## src/rtl/color_scan_scheduler.sv

```systemverilog
// Colour-sensor scan scheduler: arbitrates two requesters and steps the photodiode filter
// through red/blue/green (plus clear when CLEAR_CHANNEL_EN is defined) with settle and count windows.
module color_scan_scheduler #(
    parameter int WINDOW = 240,
    parameter int SETTLE = 4
) (
    input  logic       clk,
    input  logic       rst_n,
    input  logic       req_a,
    input  logic       req_b,
    output logic       gnt_a,
    output logic       gnt_b,
    output logic       S0,
    output logic       S1,
    output logic       S2,
    output logic       S3,
    output logic       OE,
    output logic       cnt_clr,
    output logic       cnt_en,
    output logic [1:0] cnt_sel,
    output logic       busy,
    output logic       done
);

    typedef enum logic [2:0] {
        ST_IDLE   = 3'd0,
        ST_GRANT  = 3'd1,
        ST_SETTLE = 3'd2,
        ST_COUNT  = 3'd3,
        ST_DONE   = 3'd4
    } state_t;

`ifdef CLEAR_CHANNEL_EN
    localparam logic [1:0] LAST_CH = 2'd3;
`else
    localparam logic [1:0] LAST_CH = 2'd2;
`endif

    localparam logic [9:0] WIN_LAST    = 10'(WINDOW - 1);
    localparam logic [9:0] SET_LAST    = 10'(SETTLE - 1);
    // The GRANT cycle doubles as the first red settle cycle, keeping latency at N*(SETTLE+WINDOW).
    localparam logic [9:0] SET_LAST_RD = 10'(SETTLE - 2);
    localparam bit         SKIP_SETTLE = (SETTLE == 1);

    function automatic logic [1:0] filter_sel(input logic [1:0] ch);
        case (ch)
            2'd0:    filter_sel = 2'b00;
            2'd1:    filter_sel = 2'b01;
            2'd2:    filter_sel = 2'b11;
            default: filter_sel = 2'b10;
        endcase
    endfunction

    state_t     state_q, state_d;
    logic [9:0] cnt_q, cnt_d;
    logic [1:0] ch_q, ch_d;
    logic       owner_b_q, owner_b_d;
    logic       last_b_q, last_b_d;
    logic       req_own;

    logic       gnt_a_q, gnt_a_d;
    logic       gnt_b_q, gnt_b_d;
    logic       busy_q, busy_d;
    logic       done_q, done_d;
    logic       cnt_en_q, cnt_en_d;
    logic       cnt_clr_q, cnt_clr_d;
    logic [1:0] cnt_sel_q, cnt_sel_d;
    logic [1:0] s23_q, s23_d;
    logic       s0_q, s1_q, oe_q;

    always_ff @(posedge clk or negedge rst_n) begin
        if (!rst_n) begin
            state_q   <= ST_IDLE;
            cnt_q     <= '0;
            ch_q      <= '0;
            owner_b_q <= 1'b0;
            last_b_q  <= 1'b1;
            gnt_a_q   <= 1'b0;
            gnt_b_q   <= 1'b0;
            busy_q    <= 1'b0;
            done_q    <= 1'b0;
            cnt_en_q  <= 1'b0;
            cnt_clr_q <= 1'b0;
            cnt_sel_q <= 2'd0;
            s23_q     <= 2'b10;
            s0_q      <= 1'b1;
            s1_q      <= 1'b0;
            oe_q      <= 1'b0;
        end else begin
            state_q   <= state_d;
            cnt_q     <= cnt_d;
            ch_q      <= ch_d;
            owner_b_q <= owner_b_d;
            last_b_q  <= last_b_d;
            gnt_a_q   <= gnt_a_d;
            gnt_b_q   <= gnt_b_d;
            busy_q    <= busy_d;
            done_q    <= done_d;
            cnt_en_q  <= cnt_en_d;
            cnt_clr_q <= cnt_clr_d;
            cnt_sel_q <= cnt_sel_d;
            s23_q     <= s23_d;
            s0_q      <= 1'b1;
            s1_q      <= 1'b0;
            oe_q      <= 1'b0;
        end
    end

    always_comb begin
        state_d   = state_q;
        ch_d      = ch_q;
        owner_b_d = owner_b_q;
        last_b_d  = last_b_q;
        req_own   = owner_b_q ? req_b : req_a;
        case (state_q)
            ST_IDLE: begin
                if (req_a || req_b) begin
                    state_d   = ST_GRANT;
                    owner_b_d = req_b && (!req_a || !last_b_q);
                    last_b_d  = owner_b_d;
                    ch_d      = 2'd0;
                end
            end
            ST_GRANT: begin
                if (!req_own)         state_d = ST_IDLE;
                else if (SKIP_SETTLE) state_d = ST_COUNT;
                else                  state_d = ST_SETTLE;
            end
            ST_SETTLE: begin
                if (!req_own) begin
                    state_d = ST_IDLE;
                end else if (cnt_q == ((ch_q == 2'd0) ? SET_LAST_RD : SET_LAST)) begin
                    state_d = ST_COUNT;
                end
            end
            ST_COUNT: begin
                if (!req_own) begin
                    state_d = ST_IDLE;
                end else if (cnt_q == WIN_LAST) begin
                    if (ch_q == LAST_CH) begin
                        state_d = ST_DONE;
                    end else begin
                        state_d = ST_SETTLE;
                        ch_d    = ch_q + 2'd1;
                    end
                end
            end
            ST_DONE:  state_d = ST_IDLE;
            default:  state_d = ST_IDLE;
        endcase
        if ((state_d == state_q) && ((state_q == ST_SETTLE) || (state_q == ST_COUNT)))
            cnt_d = cnt_q + 10'd1;
        else
            cnt_d = '0;
    end

    // Outputs are decoded from the next state so every pin comes straight from a flop.
    always_comb begin
        busy_d    = (state_d != ST_IDLE);
        gnt_a_d   = busy_d && !owner_b_d;
        gnt_b_d   = busy_d && owner_b_d;
        done_d    = (state_d == ST_DONE);
        cnt_en_d  = (state_d == ST_COUNT);
        cnt_clr_d = (state_d == ST_GRANT);
        cnt_sel_d = busy_d ? ch_d : 2'd0;
        s23_d     = busy_d ? filter_sel(ch_d) : 2'b10;
    end

    assign gnt_a   = gnt_a_q;
    assign gnt_b   = gnt_b_q;
    assign busy    = busy_q;
    assign done    = done_q;
    assign cnt_en  = cnt_en_q;
    assign cnt_clr = cnt_clr_q;
    assign cnt_sel = cnt_sel_q;
    assign S2      = s23_q[1];
    assign S3      = s23_q[0];
    assign S0      = s0_q;
    assign S1      = s1_q;
    assign OE      = oe_q;

endmodule

```

## config.mk

```make
export PLATFORM = asap7
export DESIGN_NAME = color_scan_scheduler
export DESIGN_NICKNAME = d
export VERILOG_FILES = /design/src/rtl/color_scan_scheduler.sv
export SDC_FILE = /design/constraint.sdc
export NUM_CORES = 1
export LEC_CHECK = 0
export BUFFER_PORTS_ARGS = -buffer_cell BUFx2_ASAP7_75t_R
export CAP_MARGIN = 20
export CORE_MARGIN = 2
export CORE_UTILIZATION = 48
export CORNER = WC
export CTS_CLUSTER_DIAMETER = 5
export DETAILED_ROUTE_END_ITERATION = 10
export PLACE_DENSITY = 0.69
export SLEW_MARGIN = 20
export SYNTH_ARGS = -nofsm -noshare
export SYNTH_HDL_FRONTEND = slang
export SYNTH_SLANG_ARGS = --single-unit
export TNS_END_PERCENT = 50
```

## constraint.sdc

```tcl
# times in ps, capacitances in fF
create_clock -name clk -period 1570 [get_ports clk]
set_input_delay 471 -clock clk [delete_from_list [all_inputs] [get_ports clk]]
set_output_delay 471 -clock clk [all_outputs]
set_load 3 [all_outputs]
```

Yosys cells after proc, flatten, opt, wreduce, memory -nomap -nowiden
Cells that the tools add are included.
{"block": "word_totals", "register_bits": 27, "inputBits": 4, "out_inout_bits": 13, "word_cells": 63}
{"block": "op_classes", "addsub": 2, "eq_ne": 12, "muxes": 21, "n_reduce_logical": 15}
{"cell": "two-way mux 3 bit", "count": 6}
{"cell": "two-way mux 2 bit", "count": 7}
{"cell": "one-hot mux 3 bit (4 select lines)", "count": 1}
{"cell": "adder 10 x 1 -> 10 bit, second input constant", "count": 1}
{"cell": "== test 10 x 2 -> 1 bit", "count": 1}
{"cell": "== test 10 x 8 -> 1 bit, second input constant", "count": 1}
{"cell": "two-way mux 10 bit", "count": 1}
{"cell": "== test 3 x 2 -> 1 bit, second input constant", "count": 3}
{"cell": "== test 3 x 1 -> 1 bit, second input constant", "count": 2}
{"cell": "one-hot mux 2 bit (3 select lines)", "count": 1}
{"cell": "== test 2 bit, second input constant", "count": 2}
{"cell": "logical AND 1 bit", "count": 4}
{"cell": "zero test 2 bit", "count": 2}
{"cell": "two-way mux 1 bit", "count": 4}
{"cell": "one-hot mux 2 bit (2 select lines)", "count": 1}
{"cell": "== test 3 bit", "count": 1}
{"cell": "== test 3 bit, second input constant", "count": 1}
{"cell": "zero test 1 bit", "count": 3}
{"cell": "zero test 3 bit", "count": 1}
{"cell": "logical OR 1 bit", "count": 3}
{"cell": "nonzero test 3 bit", "count": 1}
{"cell": "adder 2 x 1 -> 2 bit, second input constant", "count": 1}
{"cell": "== test 2 x 1 -> 1 bit, second input constant", "count": 1}
{"cell": "AND reduction 2 bit", "count": 1}

Depth between registers and ports, before layout
Gate-level depths: netlist of the first run.
{"block": "depth", "word_depth": 9, "depth_mapped": 10, "depth_no_buf": 6}

Least setup slack after synthesis of the first run
Ideal clock, no wire load.
{"block": "synth_path", "path_kind": "input to register", "startpoint": "input port req_a", "endpoint": "register gnt_a_q (netlist: gnt_a)", "setup_ps": 10.6, "arrival_ps": 822.7, "required_ps": 1559.4, "setup_slack_ps": 736.7, "path_stages": 9, "path_buffers": 3, "path_cell_list": "AND2x2 AO21x1 AND3x2 OR2x2 BUFx6f OR4x1 BUFx6f OA211x2 BUFx6f"}
{"block": "synth_between", "elab_cells_between_ends": 15, "classes_between": "8 x mux; 7 x reduce/logical"}
{"element": "start, declared", "line": "9", "rtl": "input logic req_a,"}
{"element": "two-way mux 1 bit / logical OR 1 bit (equally long branches)", "line": "114, 117"}
{"element": "two-way mux 3 bit, or another cell as far along", "line": "137", "rtl": "if (!req_own) begin"}
{"element": "one-hot mux 3 bit (4 select lines) (*)", "line": "115", "rtl": "case (state_q)"}
{"element": "nonzero test 3 bit (*)", "line": "159", "rtl": "busy_d = (state_d != ST_IDLE);"}
{"element": "net busy_d", "line": "63", "rtl": "logic busy_q, busy_d;"}
{"element": "logical AND 1 bit (*)", "line": "160", "rtl": "gnt_a_d = busy_d && !owner_b_d;"}
{"element": "net gnt_a_d", "line": "61", "rtl": "logic gnt_a_q, gnt_a_d;"}
{"element": "end signal, assigned", "line": "95", "rtl": "gnt_a_q <= gnt_a_d;"}
{"element": "end, declared", "line": "61"}
The timed path passes the listed nets; every way through them passes the cells marked *.
A chain may end at the register's enable or synchronous reset.

Final worst setup path of the first run
{"block": "layout_path", "startpoint": "input port req_a", "endpoint": "register gnt_a_q (netlist: gnt_a)"}
{"block": "layout_between", "elab_cells_between_ends": 15, "classes_between": "8 x mux; 7 x reduce/logical"}
{"element": "two-way mux 1 bit / logical OR 1 bit (equally long branches)", "line": "114, 117"}
{"element": "two-way mux 3 bit, or another cell as far along", "line": "137"}
{"element": "one-hot mux 3 bit (4 select lines) (*)", "line": "115"}
{"element": "net state_d[1]", "line": "54", "rtl": "state_t state_q, state_d;"}
{"element": "nonzero test 3 bit (*)", "line": "159"}
{"element": "logical AND 1 bit (*)", "line": "160"}
Marked as above.

==> flow_metrics.env, run 1 <==
export IMPL_status="complete, no violations"
export IMPL_hold_viol=0
export IMPL_synth_area_leader_cell="DFFASRHQNx1"
export IMPL_required_ps=1644
export IMPL_synthMostInstantiatedCell="DFFASRHQNx1"
export IMPL_route_detailed_drc=0
export IMPL_cp_end_kind="flop"
export IMPL_hold_end="owner_b_q$_DFF_PN0_"
export IMPL_post_drt_via_cell_ratio=5.78
export IMPL_first_pass_iters=2
export IMPL_min_period_over_period_pct=48.0
export IMPL_ios=17
export IMPL_critPathLaunchType="input pin"
export IMPL_die_y_um=10.5
export IMPL_cts_resized=0
export IMPL_synthArstFlopShare_pct=100
export IMPL_path_class="input pin to flop"
export IMPL_worst_pin_slew_ps=174
export IMPL_grt_pass1_wl_um=519
export IMPL_r2r_start="cnt_q[0]$_DFF_PN0_"
export IMPL_core_area_um2=39.9
export IMPL_leakage_uw=0.217
export IMPL_post_cts_setup_buffers=0
export IMPL_htree_levels=1
export IMPL_crit_arrival_ps=828
export IMPL_cts_tree="done"
export IMPL_period_minus_slack_ps=754
export IMPL_setup_viol=0
export IMPL_pwr_share_clk_pct=18.8
export IMPL_peakVddDrop_mv=0.695
export IMPL_cts_root_buffer_cell="BUFx2"
export IMPL_post_dp_hpwl_um=249
export IMPL_clock_sinks=26
export IMPL_power_switching_uw=15.5
export IMPL_p_sw_share_pct=37.8
export IMPL_pwr_share_comb_pct=39.5
export IMPL_synth_area_um2=20.4
export IMPL_final_nets=179
export IMPL_intPower_uw=25.3
export IMPL_yosysWarnings=1
export IMPL_antennaDiodeCount=0
export IMPL_pwr_share_seq_pct=41.7
export IMPL_p_per_area_nw_per_um2=1800
export IMPL_die_w_um=10.5
export IMPL_worstHoldStart="owner_b_q$_DFF_PN0_"
export IMPL_r2r_slack_ps=1003
export IMPL_area_delta_synth_final_pct=12.3
export IMPL_cts_hold_buffers=0
export IMPL_portBuffers=13
export IMPL_r2r_cells=6
export IMPL_final_layout_size_suffix_gt1_share_pct=24.7
export IMPL_place_congestion=0.487
export IMPL_grt_max_degree=27
export IMPL_ys_ff_latch=26
export IMPL_skew_ps=7.53
export IMPL_synth_top_cell_area_share_pct=48.4
export IMPL_wl_per_cell_um=1.43
export IMPL_finalMaxSlewViolations=0
export IMPL_num_rows=23
export IMPL_drt_wl_total_um=314
export IMPL_drv_cap=0
export IMPL_synth_common_cells="DFFASRHQNx1 (26), INVx1 (19), AND2x2 (14)"
export IMPL_initial_utilization_pct=51.0
export IMPL_ys_types=27
export IMPL_ant_nets=0
export IMPL_crit_fanout=8
export IMPL_cts_inserted_buffers=3
export IMPL_holdPathStages=1
export IMPL_fin_setup_tns_ps=0
export IMPL_slew_headroom_pct=45.6
export IMPL_r2r_end="gnt_a$_DFF_PN0_"
export IMPL_grt_pass1_vias=1124
export IMPL_fin_util_pct=57.3
export IMPL_syn_avg_cell_area_um2=0.141
export IMPL_rsz0062_at_grt="no"
export IMPL_groute_usage_overall_pct=3.55
export IMPL_drtIter0Drc=14
export IMPL_hp_class="flop to flop"
export IMPL_yosysSeqAreaShare_pct=48.4
export IMPL_clk_insertion_delay_late_ps=75
export IMPL_multi_input_area_um2=8.22
export IMPL_dieArea_um2=110
export IMPL_seqCellArea_um2=9.86
export IMPL_synth_flop_cell="DFFASRHQNx1"
export IMPL_clock_path_buffers=2
export IMPL_fill_cells=239
export IMPL_path_clk_slew_ps=66
export IMPL_synthTopCellsByArea="DFFASRHQNx1 (48%), AND2x2 (6.0%), AND3x1 (5.2%)"
export IMPL_vias=1272
export IMPL_max_freq_mhz=1330
export IMPL_gr_total_overflow=0
export IMPL_syn_inst=144
sequential cells by signal, summed over array words and instances, names as in the netlist, 2 cells and up:
register,flops
ch_q,2
s23_q,2
state_q,3
cnt_sel,2
cnt_q,10
cells in the final DEF, fill, tap and decap left out, types with 2 or more instances in the layout:
cell type and instances:
INVx1 19, TIELOx1 2, AND2x2 14, DFFASRHQNx1 26, OR5x1 2, NOR2x1 6, AOI21x1 2, OR2x2 2
AND3x1 12, TIEHIx1 27, OA21x2 4, OR4x1 4, AO21x1 4, XOR2x2 3, AND5x1 3, BUFx2 16
OR3x1 9, NAND2x1 6, OAI21x1 4, AND4x1 3
final cells by class:
type / instances / area share (%)
well taps: 46 / 5.87
clock buffers: 4 / 1.72
multi-input cells: 83 / 36.0
inverters: 19 / 3.64
tie cells: 29 / 5.55
repair buffers: 13 / 4.15
flip-flops and latches: 26 / 43.1
stage by stage:
stage / std cells / hold slack [ps] / worst slack [ps] / total power [µW] / area, µm²
after global routing: 220 / 97.7 / 811 / 42.9 / 22.9
after global placement: 216 / 94.3 / 735 / 33.6 / 22.5
after floorplan: 171 / 88.2 / 737 / 33.9 / 21.5
after detailed placement: 216 / 96.4 / 727 / 33.9 / 22.5
final: 220 / 93.3 / 816 / 41.1 / 22.9
after CTS: 220 / 94.1 / 816 / 41.4 / 22.9
metal layers:
metal / global-route usage, % / routed length, µm / up-vias
M7: 0 / 0 / -
M6: 0 / 0 / 0
M5: 1.16 / 7 / 0
M4: 1.28 / 28 / 12
M3: 6.97 / 160 / 61
M2: 7.87 / 117 / 703
M1: - / - / 496
worst max path at each step:
stage               cells past startpoint               to  slack (ps)                 start
finish                                  7  gnt_a$_DFF_PN0_         816                 req_a
global route                            2             done         811  state_q[2]$_DFF_PN0_
CTS                                     7  gnt_a$_DFF_PN0_         816                 req_a
detailed placement                      7  gnt_a$_DFF_PN0_         727                 req_a
global placement                        7  gnt_a$_DFF_PN0_         735                 req_a
floorplan                               9  gnt_a$_DFF_PN0_         737                 req_a
kinds of logic (layout without fill, tap and decap cells):
kind of cell	count (synthesis)	after routing	synth area share, %
other	2	29	0.430
buffers and inverters	33	36	10.7
XOR/XNOR	4	4	3.15
AND/OR/NAND/NOR	64	64	29.5
AO/OA/AOI/OAI	15	15	7.74
flip-flops	26	26	48.4
power by group through the flow:
stage	Combinational, µW	Sequential, µW	Clock, µW
3_3_place_gp	16.2	17.4	0
2_1_floorplan	17.1	16.8	0
5_1_grt	17.2	17.4	8.26
3_5_place_dp	16.4	17.5	0
6_report	16.2	17.1	7.71
4_1_cts	16.4	17.2	7.81
worst max-delay path, cell delays in order:
cell and delay (ps):
BUFx2 29, AND2x2 35, AO21x1 56, OA21x2 39
OA21x2 38, OR4x1 86, OA211x2 73
(Power assumes the default switching activity.)
==> run 2: changes to the inputs <==
Clock period 1570 ps to 748 ps, I/O delays scaled along.
==> flow_metrics.env, run 2 (same netlist as run 1, synthesis figures left out) <==
export IMPL_total_power_uw=81.7
export IMPL_wl_per_cell_um=1.44
export IMPL_final_nets=179
export IMPL_cts_resized=0
export IMPL_cts_inserted_buffers=3
export IMPL_hold_viol=0
export IMPL_slowest_stage="DFFASRHQNx1"
export IMPL_initial_utilization_pct=51.0
export IMPL_max_freq_mhz=1760
export IMPL_skew_ps=6.78
export IMPL_top_regs="cnt_q (10), state_q (3)"
export IMPL_drt_wl_total_um=315
export IMPL_path_class="flop to flop"
export IMPL_post_drt_via_cell_ratio=5.70
export IMPL_ant_nets=0
export IMPL_cts_tree="done"
export IMPL_peakVddDrop_mv=1.32
export IMPL_slew_headroom_pct=46.2
export IMPL_drtIter0Drc=11
export IMPL_final_layout_size_suffix_gt1_share_pct=24.3
export IMPL_cp_common_cell="OR4x1"
export IMPL_portBuffers=13
export IMPL_pwr_share_comb_pct=41.5
export IMPL_pwr_share_clk_pct=14.6
export IMPL_clock_sinks=26
export IMPL_post_cts_setup_buffers=0
export IMPL_setup_viol=0
export IMPL_grt_max_degree=27
export IMPL_cts_hold_buffers=0
export IMPL_path_clk_slew_ps=61
export IMPL_post_place_cells=216
export IMPL_crit_fanout=7
export IMPL_core_area_um2=39.9
export IMPL_final_cell_mix="TIEHIx1 (27), DFFASRHQNx1 (26), INVx1 (19)"
export IMPL_final_common_cell="TIEHIx1"
export IMPL_vias=1248
export IMPL_fill_cells=229
export IMPL_leakage_uw=0.214
export IMPL_fin_util_pct=56.9
export IMPL_post_dp_hpwl_um=249
export IMPL_power_switching_uw=31.9
export IMPL_dieArea_um2=110
export IMPL_cts_root_buffer_cell="BUFx2"
export IMPL_p_sw_share_pct=39.0
export IMPL_largest_register="cnt_q"
export IMPL_clock_path_buffers=2
export IMPL_hp_class="flop to flop"
export IMPL_p_per_area_nw_per_um2=3600
export IMPL_required_ps=819
export IMPL_grt_pass1_wl_um=521
export IMPL_worst_pin_slew_ps=172
export IMPL_area_delta_synth_final_pct=11.5
export IMPL_clk_insertion_delay_late_ps=72
export IMPL_slowest_delay_ps=145
export IMPL_htree_levels=1
export IMPL_groute_usage_overall_pct=3.57
export IMPL_die_w_um=10.5
export IMPL_period_minus_slack_ps=569
export IMPL_fin_setup_tns_ps=0
export IMPL_die_y_um=10.5
export IMPL_largest_register_ffs=10
export IMPL_gr_total_overflow=0
export IMPL_fin_cells=219
export IMPL_grt_pass1_vias=1119
export IMPL_ios=17
export IMPL_worstPathCellList="OR4x1 > OR5x1 > AND3x2 > OR2x2 > OR4x1 > OA211x2"
export IMPL_crit_arrival_ps=640
export IMPL_finalMaxSlewViolations=0
export IMPL_pwr_share_seq_pct=44.0
export IMPL_route_detailed_drc=0
export IMPL_num_rows=23
export IMPL_min_period_over_period_pct=76.0
export IMPL_rsz0062_at_grt="no"
export IMPL_intPower_uw=49.6
export IMPL_first_pass_iters=2
export IMPL_place_congestion=0.487
export IMPL_status="complete, no violations"
export IMPL_cp_end_kind="flop"
export IMPL_antennaDiodeCount=0
export IMPL_drv_cap=0
export IMPL_critPathLaunchType="flop"
==> run 2: cell count changes in the layout (fill, tap and decap cells not counted) <==
cell / change
BUFx8: -1
==> run 2: path summary, 6_finish.rpt <==
check / start / to / slack (ps) / depth (start not counted)
setup / recovery: cnt_q[0]$_DFF_PN0_ / gnt_a$_DFF_PN0_ / 179 / 6
max in group asynchronous: rst_n / last_b_q$_DFFE_PN1P_ / 493 / 1
hold reg to reg: owner_b_q$_DFF_PN0_ / owner_b_q$_DFF_PN0_ / 94 / 1
setup reg to reg: cnt_q[0]$_DFF_PN0_ / gnt_a$_DFF_PN0_ / 179 / 6
min in group asynchronous: rst_n / cnt_clr$_DFF_PN0_ / 169 / 1
hold / removal: owner_b_q$_DFF_PN0_ / owner_b_q$_DFF_PN0_ / 94 / 1
==> run 2: worst max-delay path: cells and delay by family (launching register included) <==
family	cells	cell delay (ps)
AND/OR/NAND/NOR	5	346
flip-flops	1	145
AO/OA/AOI/OAI	1	73
==> run 2: layout make-up <==
class	count	area, µm²	area share (%)
sequential	26	9.86	43.4
tie	29	1.27	5.59
timing repair buffer	13	0.948	4.18
inverter	19	0.831	3.66
clock buffer	3	0.219	0.964
tap	46	1.34	5.91
multi-input combinational	83	8.22	36.2
==> run 2: power groups by stage <==
stage,sequential [µW],combinational [µW],clock [µW]
6_report,35.9,33.9,11.9
5_1_grt,36.5,36.0,13.4
4_1_cts,36.0,34.4,12.4
3_5_place_dp,36.8,34.3,0
3_3_place_gp,36.5,33.9,0
2_1_floorplan,35.3,35.6,0
==> run 2: through the flow <==
| stage | hold WS (ps) | setup slack [ps] | area (µm²) |
|---|---|---|---|
| detailed placement | 96.4 | 151 | 22.5 |
| global route | 98.2 | 164 | 22.7 |
| floorplan | 88.2 | 161 | 21.5 |
| finish | 93.5 | 179 | 22.7 |
| CTS | 94.4 | 177 | 22.7 |
| global placement | 94.3 | 159 | 22.5 |
==> run 2: routing by layer <==
layer | wire length, µm | track usage, %
M2 | 116 | 7.90
M6 | 0 | 0
M5 | 7 | 1.05
M3 | 161 | 7.11
M7 | 0 | 0
M4 | 29 | 1.31
==> run 3: changes to the inputs <==
Settings changed: ABC_AREA from default to 1, PLACE_DENSITY 0.69 to 0.68.
Clock period 748 ps to 580 ps, I/O delays scaled along.
==> flow_metrics.env, run 3 <==
export IMPL_path_class="flop to flop"
export IMPL_synth_area_um2=24.1
export IMPL_largest_register_ffs=10
export IMPL_yosysWarnings=1
export IMPL_endpoint="cnt_q[6]$_DFF_PN0_"
export IMPL_gr_total_overflow=0
export IMPL_top_regs="cnt_q (10), state_q (3)"
export IMPL_final_nets=216
export IMPL_slowest_delay_ps=134
export IMPL_ys_types=25
export IMPL_clock_path_buffers=2
export IMPL_groute_usage_overall_pct=3.84
export IMPL_grt_max_degree=27
export IMPL_slew_headroom_pct=44.4
export IMPL_crit_fanout=10
export IMPL_vias=1454
export IMPL_r2r_start="cnt_q[0]$_DFF_PN0_"
export IMPL_clk_insertion_delay_late_ps=74
export IMPL_cts_hold_buffers=0
export IMPL_ant_nets=0
export IMPL_timing_hold_ws_ps=106
export IMPL_first_pass_iters=2
export IMPL_max_freq_mhz=2100
export IMPL_fill_cells=268
export IMPL_final_common_cell="INVx1"
export IMPL_peakVddDrop_mv=0.978
export IMPL_skew_ps=7.97
export IMPL_ios=17
export IMPL_num_rows=25
export IMPL_final_cell_mix="INVx1 (29), TIEHIx1 (27), DFFASRHQNx1 (26)"
export IMPL_yosysSeqAreaShare_pct=40.9
export IMPL_slowest_stage="DFFASRHQNx1"
export IMPL_place_congestion=0.526
export IMPL_post_cts_setup_buffers=0
export IMPL_status="complete, no violations"
export IMPL_die_w_um=11.1
export IMPL_syn_avg_cell_area_um2=0.142
export IMPL_post_dp_hpwl_um=304
export IMPL_period_minus_slack_ps=475
export IMPL_cts_inserted_buffers=3
export IMPL_syn_inst=170
export IMPL_synth_flop_cell="DFFASRHQNx1"
export IMPL_crit_buf_inv=1
export IMPL_hold_viol=0
export IMPL_r2r_end="cnt_q[6]$_DFF_PN0_"
export IMPL_m2_length_um=140
export IMPL_synthArstFlopShare_pct=100
export IMPL_required_ps=632
export IMPL_worst_pin_slew_ps=178
export IMPL_wl_per_cell_um=1.40
export IMPL_p_per_area_nw_per_um2=4400
export IMPL_path_depth=8
export IMPL_critical_path_top_delay_family="simple AND/OR/NAND/NOR gates"
export IMPL_core_area_um2=47.4
export IMPL_fin_util_pct=58.3
export IMPL_m4WireLength_um=25
export IMPL_path_clk_slew_ps=62
export IMPL_final_layout_size_suffix_gt1_share_pct=27.6
export IMPL_synth_common_cells="INVx1 (29), DFFASRHQNx1 (26), NAND2x1 (22)"
export IMPL_initial_utilization_pct=50.9
export IMPL_hp_class="flop to flop"
export IMPL_finalMaxSlewViolations=0
export IMPL_rsz0062_at_grt="no"
export IMPL_critPathLaunchType="flop"
export IMPL_grt_pass1_vias=1405
export IMPL_setup_viol=0
export IMPL_cts_tree="done"
export IMPL_dr_wl_m3_um=187
export IMPL_drtIter0Drc=13
export IMPL_cts_resized=0
export IMPL_cp_end_kind="flop"
export IMPL_total_power_uw=122
export IMPL_worstPathCellList="NOR2x2 > AND3x1 > NAND2x2 > NAND2x2 > NAND3x2 > AO21x1 > BUFx3 > NOR2x2"
export IMPL_synth_area_leader_cell="DFFASRHQNx1"
export IMPL_clock_sinks=26
export IMPL_post_drt_via_cell_ratio=5.59
export IMPL_startpoint="cnt_q[0]$_DFF_PN0_"
export IMPL_r2r_cells=8
export IMPL_die_y_um=11.1
export IMPL_r2r_slack_ps=105
export IMPL_antennaDiodeCount=0
export IMPL_area_delta_synth_final_pct=14.6
export IMPL_largest_register="cnt_q"
export IMPL_synth_top_cell_area_share_pct=40.9
export IMPL_fin_setup_tns_ps=0
export IMPL_ys_ff_latch=26
export IMPL_dieArea_um2=123
export IMPL_drt_wl_total_um=363
export IMPL_multi_input_area_um2=12.2
export IMPL_leakage_uw=0.253
export IMPL_crit_arrival_ps=527
export IMPL_seqCellArea_um2=9.86
export IMPL_drv_cap=0
export IMPL_fin_cells=260
export IMPL_synthMostInstantiatedCell="INVx1"
export IMPL_synthTopCellsByArea="DFFASRHQNx1 (41%), NOR2x2 (9.7%), NAND2x1 (8.0%)"
export IMPL_post_place_cells=257
export IMPL_htree_levels=1
export IMPL_grt_pass1_wl_um=633
export IMPL_route_detailed_drc=0
export IMPL_cts_root_buffer_cell="BUFx2"
export IMPL_portBuffers=13
export IMPL_min_period_over_period_pct=82.0
==> run 3: area by class of cell <==
type                       count  area share [%]
clock buffer                   3           0.791
inverter                      33            5.43
tap                           50            5.27
multi-input combinational    104            44.3
tie                           29            4.59
sequential                    26            35.7
timing repair buffer          15            4.01
==> run 3: per-stage QoR <==
step | instance area [µm²] | setup WS, ps
2_1_floorplan | 25.3 | 89.4
6_report | 27.6 | 105
5_1_grt | 27.6 | 88.6
3_5_place_dp | 27.4 | 38.8
4_1_cts | 27.6 | 101
3_3_place_gp | 27.4 | 47.0
==> run 3: worst min-delay path by stage <==
stage | startpoint | end | slack [ps] | cells after the start
after floorplan | last_b_q$_DFFE_PN1P_ | last_b_q$_DFFE_PN1P_ | 99 | 2
after global placement | last_b_q$_DFFE_PN1P_ | last_b_q$_DFFE_PN1P_ | 105 | 2
after detailed placement | last_b_q$_DFFE_PN1P_ | last_b_q$_DFFE_PN1P_ | 106 | 2
after CTS | last_b_q$_DFFE_PN1P_ | last_b_q$_DFFE_PN1P_ | 104 | 2
after global routing | last_b_q$_DFFE_PN1P_ | last_b_q$_DFFE_PN1P_ | 107 | 2
final | last_b_q$_DFFE_PN1P_ | last_b_q$_DFFE_PN1P_ | 106 | 2
==> run 3: cells by family after synthesis <==
family                 share of synthesized area (%)
AO/OA/AOI/OAI                                   10.0
buffers and inverters                           8.04
other                                          0.363
flip-flops                                      40.9
AND/OR/NAND/NOR                                 36.7
XOR/XNOR                                        3.99
==> run 3: where the power goes <==
part | leakage [µW] | switching [µW] | internal, µW | total, µW
clock network | 0.00283 | 11.6 | 4.21 | 15.8
logic | 0.199 | 37.5 | 21.7 | 59.4
registers | 0.0515 | 6.08 | 40.3 | 46.5
total | 0.253 | 55.2 | 66.2 | 122
==> run 3: worst min-delay path, stage by stage, from the launching register on <==
cell	delay, ps
DFFASRHQNx1	95
INVx1	15
AO21x1	30
==> run 3: routing by layer <==
metal,global-route usage [%],up-vias,share of wire [%]
M1,-,559,-
M2,7.78,817,39
M3,8.32,64,52
M4,1.37,14,6.9
M5,0.972,0,2.5
M6,0,0,0
M7,0,-,0
